[src/rtl/decode_stage_pipelined.sv]
// decode_stage_pipelined
//   Instruction decode stage with the ID/EX pipeline register. Splits the
//   instruction into fields and reads the register file. The register file has
//   write-through, so data written back this cycle is seen at once. The stage
//   decodes EX/MEM/WB controls and detects load-use hazards. A hazard raises
//   o_stall so that IF holds. A bubble goes into ID/EX on a stall, a flush or
//   an invalid input.
//
//   Ports
//     i_clock, i_reset          rising-edge clock, asynchronous active-high reset
//     i_valid, i_instruction,   instruction (and its PC+4) from IF/ID
//     i_pc
//     i_flush                   kill the instruction in ID (taken branch)
//     i_wb_wr_enb/addr/data     register file write port from WB
//     o_stall                   combinational hold request to IF
//     o_valid ... o_mem_to_reg  registered ID/EX contents
//
//   Optional feature: define STALL_COUNTER_EN to add the saturating
//   o_stall_count / o_flush_count performance counters.
module decode_stage_pipelined #(
  parameter int NB_DATA   = 32,
  parameter int NB_ADDR   = 5,
  parameter int NB_PC     = 32,
  parameter int NB_OPCODE = 6,
  parameter int NB_CNT    = 16
) (
  input  logic                 i_clock,
  input  logic                 i_reset,
  input  logic                 i_valid,
  input  logic [NB_DATA-1:0]   i_instruction,
  input  logic [NB_PC-1:0]     i_pc,
  input  logic                 i_flush,
  input  logic                 i_wb_wr_enb,
  input  logic [NB_ADDR-1:0]   i_wb_wr_addr,
  input  logic [NB_DATA-1:0]   i_wb_data,
  output logic                 o_stall,
  output logic                 o_valid,
  output logic [NB_DATA-1:0]   o_rs_data,
  output logic [NB_DATA-1:0]   o_rt_data,
  output logic [NB_DATA-1:0]   o_imm,
  output logic [NB_ADDR-1:0]   o_sa,
  output logic [NB_PC-1:0]     o_pc,
  output logic [NB_ADDR-1:0]   o_rs_addr,
  output logic [NB_ADDR-1:0]   o_rt_addr,
  output logic [NB_ADDR-1:0]   o_wr_addr,
  output logic [NB_OPCODE-1:0] o_alu_opcode,
  output logic                 o_alu_src_imm,
  output logic                 o_mem_rd_enb,
  output logic                 o_mem_wr_enb,
  output logic                 o_branch,
  output logic                 o_branch_ne,
  output logic                 o_rf_wr_enb,
  output logic                 o_mem_to_reg
`ifdef STALL_COUNTER_EN
  ,
  output logic [NB_CNT-1:0]    o_stall_count,
  output logic [NB_CNT-1:0]    o_flush_count
`endif
);

  localparam int N_REGS = 2**NB_ADDR;
  localparam int NB_IMM = NB_DATA/2;

  localparam logic [NB_OPCODE-1:0] OP_RTYPE = '0;
  localparam logic [NB_OPCODE-1:0] OP_BEQ   = NB_OPCODE'(4);
  localparam logic [NB_OPCODE-1:0] OP_BNE   = NB_OPCODE'(5);
  localparam logic [NB_OPCODE-1:0] OP_LW    = NB_OPCODE'(35);
  localparam logic [NB_OPCODE-1:0] OP_SW    = NB_OPCODE'(43);

  typedef struct packed {
    logic                 valid;
    logic [NB_DATA-1:0]   rs_data;
    logic [NB_DATA-1:0]   rt_data;
    logic [NB_DATA-1:0]   imm;
    logic [NB_ADDR-1:0]   sa;
    logic [NB_PC-1:0]     pc;
    logic [NB_ADDR-1:0]   rs_addr;
    logic [NB_ADDR-1:0]   rt_addr;
    logic [NB_ADDR-1:0]   wr_addr;
    logic [NB_OPCODE-1:0] alu_opcode;
    logic                 alu_src_imm;
    logic                 mem_rd_enb;
    logic                 mem_wr_enb;
    logic                 branch;
    logic                 branch_ne;
    logic                 rf_wr_enb;
    logic                 mem_to_reg;
  } idex_t;

  // ANDI/ORI/XORI/LUI (0011xx) zero-extend; every other immediate sign-extends.
  function automatic logic [NB_DATA-1:0] extend_imm(input logic [NB_OPCODE-1:0] op,
                                                    input logic [NB_IMM-1:0] imm);
    if ((op >> 2) == NB_OPCODE'(3)) return {{(NB_DATA-NB_IMM){1'b0}}, imm};
    return {{(NB_DATA-NB_IMM){imm[NB_IMM-1]}}, imm};
  endfunction

  logic [NB_OPCODE-1:0] op, funct;
  logic [NB_ADDR-1:0]   rs, rt, rd, sa;
  logic [NB_IMM-1:0]    imm;

  assign op    = i_instruction[NB_DATA-1 -: NB_OPCODE];
  assign rs    = i_instruction[NB_DATA-NB_OPCODE-1 -: NB_ADDR];
  assign rt    = i_instruction[NB_DATA-NB_OPCODE-NB_ADDR-1 -: NB_ADDR];
  assign rd    = i_instruction[NB_DATA-NB_OPCODE-2*NB_ADDR-1 -: NB_ADDR];
  assign sa    = i_instruction[NB_DATA-NB_OPCODE-3*NB_ADDR-1 -: NB_ADDR];
  assign funct = i_instruction[NB_OPCODE-1:0];
  assign imm   = i_instruction[NB_IMM-1:0];

  logic [NB_DATA-1:0] regs [N_REGS];
  logic [NB_DATA-1:0] rs_rd, rt_rd;
  logic               reads_rt, hazard, bubble;
  idex_t              idex_p0, idex_p1;

  // Write-through read: a register being written this cycle returns the new data.
  assign rs_rd = (rs == '0) ? '0 :
                 (i_wb_wr_enb && i_wb_wr_addr == rs) ? i_wb_data : regs[rs];
  assign rt_rd = (rt == '0) ? '0 :
                 (i_wb_wr_enb && i_wb_wr_addr == rt) ? i_wb_data : regs[rt];

  // Load-use hazard against the load now sitting in ID/EX. Only R-type, SW and
  // branches read rt as a source; ALU-imm and LW use rt as their destination.
  assign reads_rt = (op == OP_RTYPE) || (op == OP_SW) || (op == OP_BEQ) || (op == OP_BNE);
  assign hazard   = idex_p1.valid && idex_p1.mem_rd_enb && (idex_p1.wr_addr != '0) && i_valid &&
                    ((idex_p1.wr_addr == rs) || ((idex_p1.wr_addr == rt) && reads_rt));
  // A flush kills the dependent instruction, so there is nothing to hold.
  assign o_stall  = hazard && !i_flush;
  assign bubble   = i_flush || hazard || !i_valid;

  always_comb begin
    idex_p0            = '0;
    idex_p0.rs_data    = rs_rd;
    idex_p0.rt_data    = rt_rd;
    idex_p0.imm        = extend_imm(op, imm);
    idex_p0.sa         = sa;
    idex_p0.pc         = i_pc;
    idex_p0.rs_addr    = rs;
    idex_p0.rt_addr    = rt;
    idex_p0.wr_addr    = rt;
    idex_p0.alu_opcode = op;
    if (op == OP_RTYPE) begin
      idex_p0.wr_addr    = rd;
      idex_p0.alu_opcode = funct;
      idex_p0.rf_wr_enb  = 1'b1;
    end else if ((op >> 3) == NB_OPCODE'(1)) begin
      idex_p0.rf_wr_enb   = 1'b1;
      idex_p0.alu_src_imm = 1'b1;
    end else if (op == OP_LW) begin
      idex_p0.mem_rd_enb  = 1'b1;
      idex_p0.rf_wr_enb   = 1'b1;
      idex_p0.mem_to_reg  = 1'b1;
      idex_p0.alu_src_imm = 1'b1;
    end else if (op == OP_SW) begin
      idex_p0.mem_wr_enb  = 1'b1;
      idex_p0.alu_src_imm = 1'b1;
    end else if (op == OP_BEQ) begin
      idex_p0.branch = 1'b1;
    end else if (op == OP_BNE) begin
      idex_p0.branch_ne = 1'b1;
    end
    idex_p0.valid = 1'b1;
    if (bubble) begin
      idex_p0.valid       = 1'b0;
      idex_p0.alu_src_imm = 1'b0;
      idex_p0.mem_rd_enb  = 1'b0;
      idex_p0.mem_wr_enb  = 1'b0;
      idex_p0.branch      = 1'b0;
      idex_p0.branch_ne   = 1'b0;
      idex_p0.rf_wr_enb   = 1'b0;
      idex_p0.mem_to_reg  = 1'b0;
    end
  end

  always_ff @(posedge i_clock or posedge i_reset) begin
    if (i_reset) begin
      for (int i = 0; i < N_REGS; i++) regs[i] <= '0;
    end else if (i_wb_wr_enb && i_wb_wr_addr != '0) begin
      regs[i_wb_wr_addr] <= i_wb_data;
    end
  end

  // ---- ID / EX boundary ----
  always_ff @(posedge i_clock or posedge i_reset) begin
    if (i_reset) idex_p1 <= '0;
    else         idex_p1 <= idex_p0;
  end

  assign o_valid       = idex_p1.valid;
  assign o_rs_data     = idex_p1.rs_data;
  assign o_rt_data     = idex_p1.rt_data;
  assign o_imm         = idex_p1.imm;
  assign o_sa          = idex_p1.sa;
  assign o_pc          = idex_p1.pc;
  assign o_rs_addr     = idex_p1.rs_addr;
  assign o_rt_addr     = idex_p1.rt_addr;
  assign o_wr_addr     = idex_p1.wr_addr;
  assign o_alu_opcode  = idex_p1.alu_opcode;
  assign o_alu_src_imm = idex_p1.alu_src_imm;
  assign o_mem_rd_enb  = idex_p1.mem_rd_enb;
  assign o_mem_wr_enb  = idex_p1.mem_wr_enb;
  assign o_branch      = idex_p1.branch;
  assign o_branch_ne   = idex_p1.branch_ne;
  assign o_rf_wr_enb   = idex_p1.rf_wr_enb;
  assign o_mem_to_reg  = idex_p1.mem_to_reg;

`ifdef STALL_COUNTER_EN
  always_ff @(posedge i_clock or posedge i_reset) begin
    if (i_reset) begin
      o_stall_count <= '0;
      o_flush_count <= '0;
    end else begin
      if (o_stall && o_stall_count != '1)                 o_stall_count <= o_stall_count + 1'b1;
      if (i_flush && i_valid && o_flush_count != '1)      o_flush_count <= o_flush_count + 1'b1;
    end
  end
`else
  logic unused_cnt;
  assign unused_cnt = ^NB_CNT;
`endif

endmodule

[config.mk]
export PLATFORM = ihp-sg13g2
export DESIGN_NAME = decode_stage_pipelined
export DESIGN_NICKNAME = d
export VERILOG_FILES = /design/src/rtl/decode_stage_pipelined.sv
export SDC_FILE = /design/constraint.sdc
export NUM_CORES = 2
export LEC_CHECK = 0
export ABC_CLOCK_PERIOD_IN_PS = 29900
export BUFFER_PORTS_ARGS = -buffer_cell sg13g2_buf_2
export CORE_MARGIN = 30
export CORE_UTILIZATION = 60
export CTS_BUF_LIST = sg13g2_buf_8
export CTS_CLUSTER_DIAMETER = 40
export DETAILED_ROUTE_END_ITERATION = 6
export GPL_TIMING_DRIVEN = 0
export PLACE_DENSITY = 0.82
export RECOVER_POWER = 50
export SLEW_MARGIN = 30
export SYNTH_ARGS = -nofsm -noshare
export SYNTH_HDL_FRONTEND = slang
export SYNTH_SLANG_ARGS = --single-unit
[constraint.sdc]
create_clock -name i_clock -period 29.9 [get_ports i_clock]
set_input_delay 1.495 -clock i_clock [delete_from_list [all_inputs] [get_ports i_clock]]
set_output_delay 1.495 -clock i_clock [all_outputs]
set_load 0.1 [all_outputs]
==> metrics.cfg <==
[setup_path]
endpoint_kind=register
startpoint_type=primary input
path_class=in2reg
worst-endpoint-arrival_ns=6.04
reg2reg_slack_ns=28.34
worstPathRequired_ns=30.22
worstPathMaxFanout=8

[route]
viasPerCell=8.81
dr.pass1.iters=5
detail_route.iter0.violations=6554
drc=0
post_drt_wl_per_cell_um=70.4
ant_nets=0
vias=47600
routed_wl_mm=380

[global_routing]
grt_pass1_wl_mm=491
overflow=0
grt_use_total_pct=20.1
first_global_vias=44700
grt_max_degree=17
grt_antenna_before_repair=4

[yosys]
yosysWarnings=1
synth_cell_types=35
seq_area_frac_synth_pct=50.9
ys.flop_type=dfrbpq_1
syn_nets=4251
netlist_instances=4145
avgSynthCellArea_um2=26.3
ys_seq_elements=1133
syn_area_mm2=0.109

[placed_design]
numPortBuffers=227
gp_congestion=0.650
dp.cells=4969
dpl.hpwl_mm=300

[sta]
fmax_mhz=175
maxSlewHeadroom_pct=63.2
rsz0062_at_grt=no
worst_pin_slew_ns=0.924
drv_fanout=1
fin_skew_ns=0.0275
hold_viol_final=0
final.min_clock_period_ns=5.72
setup_viol_count_final=0
post-route-period-util_pct=19.1
slew_viol_final=0
finalSetupTns_ns=0

[floorplan]
ios=269
n_tap_cell=0
dieArea_mm2=0.236
core-area_mm2=0.180
die_h_um=486
rows=112
dieWidth_um=486
start_util_pct=60.5

[clock_network]
cts_buffer_depth=4
cts_buffers=263
htree_levels=5
cts.sinks=1133
cts_setup_buffers=0
cts_root_buffer=buf_8
clk_latency_ns=0.51
ctsResizeCount=0
cts_tree=done
clk_transition_reported_paths_ns=0.03
cts_hold_buf=0

[finish]
instances_no_fill=5402
layout_commonest_cell=mux2_1
areaGrowthSynthToFinish_pct=11.8
final_util_pct=67.6
layout_common_cells=mux2_1 (1144), dfrbpq_1 (1133), buf_1 (1065)
drive_gt1_share_pct=12.7
nets=5340
fillers=7460

[outcome]
status=complete, but fails checks
violations=fanout limit

[pwr]
power.share.combinational_pct=15.3
p_per_area_mw_per_mm2=37.1
clockPowerShare_pct=28.3
p_int_mw=3.50
p_seq_share_pct=56.5
switching_share_pct=22.3
p_total_mw=4.52
p_sw_mw=1.01
vdd_drop_max_v=0.000641
p_leak_nw=4650

[hold_path]
hp-class=reg2reg

[run]
drv_cap=0

[worst max-delay path: stages]
cell and delay [ns]:
buf_1 0.13, buf_8 0.13, buf_1 0.33, buf_8 0.20
buf_1 0.56, buf_8 0.25, buf_1 0.63, buf_8 0.25
buf_1 0.35, buf_2 0.29, buf_1 0.57, o21ai_1 0.36
a221oi_1 0.22, a21o_1 0.22
[power by group through the flow]
stage               sequential (mW)  combinational [mW]  clock, mW
global route                   2.56               0.701       1.31
detailed placement             2.55               0.669          0
global placement               2.77               0.622          0
floorplan                      2.73               0.414          0
CTS                            2.54               0.675       1.25
finish                         2.55               0.689       1.28
[cell families (layout without fill, tap and decap cells)]
family / after synthesis / count (layout) / share of synthesized area (%)
AO/OA/AOI/OAI: 360 / 360 / 3.75
XOR/XNOR: 20 / 20 / 0.266
flip-flops: 1133 / 1133 / 50.9
buffers and inverters: 571 / 1824 / 7.09
AND/OR/NAND/NOR: 487 / 487 / 3.87
other: 0 / 4 / 0
multiplexers: 1574 / 1574 / 34.1
[worst paths after layout]
check | startpoint | depth (start not counted) | end
setup / recovery | i_instruction[23] | 14 | o_rs_data[26]
hold / removal | regs[679] | 1 | regs[679]
setup reg to reg | regs[573] | 6 | o_rt_data[29]
hold reg to reg | regs[679] | 1 | regs[679]
max in group asynchronous | i_reset | 8 | regs[111]
min in group asynchronous | i_reset | 4 | regs[747]
[Yosys cell counts (18+ instances only)]
master    count  area [um2]
a21o_1       23         292
a21oi_1      41         372
a221oi_1    109        1580
a22oi_1      78         846
buf_1       164        1190
buf_2       107         971
buf_4        94        1360
buf_8       163        3840
dfrbpq_1   1133       55500
inv_1        38         207
mux2_1     1144       20800
mux4_1      430       16400
nand2_1     115         835
nand2b_1     77         699
nand3_1      61         553
nand4_1      18         196
nor2_1      101         733
nor2b_1      34         308
nor3_1       18         163
nor4_1       22         240
o21ai_1     109         989
[cell type report]
class	count	area, um2	share of cell area [%]
flip-flops and latches	1133	55500	45.6
clock inverters	126	1020	0.839
diodes	4	21.8	0.0179
plain buffers	531	6100	5.01
multi-input cells	2441	45700	37.5
repair buffers	824	6080	4.99
inverters	40	221	0.182
clock buffers	303	7150	5.87
[sequential cells by signal (all words and copies together) (netlist names), 6 cells and up]
name and cells:
o_pc 32, o_imm 13, o_rt_data 32, o_rs_data 32
regs 992, o_alu_opcode 6
[routing by layer]
metal | part of all wire [%] | up-vias | track usage [%] | wire (um)
Metal5 | 5.0 | - | 3.06 | 18900
Metal4 | 16 | 744 | 7.13 | 59400
Metal3 | 44 | 4483 | 31.9 | 166000
Metal2 | 36 | 23000 | 39.1 | 136000
Metal1 | - | 19300 | - | -
[metrics by stage]
step                      setup slack [ns]  area, um2  hold slack [ns]
after global routing                 24.47     122000            0.337
after global placement                1.55     111000            0.316
after floorplan                       9.24     109000            0.306
final                                24.18     122000            0.329
after detailed placement             24.08     115000            0.319
after CTS                            24.62     124000            0.330
Note: power is estimated with default switching activity, not from simulation.
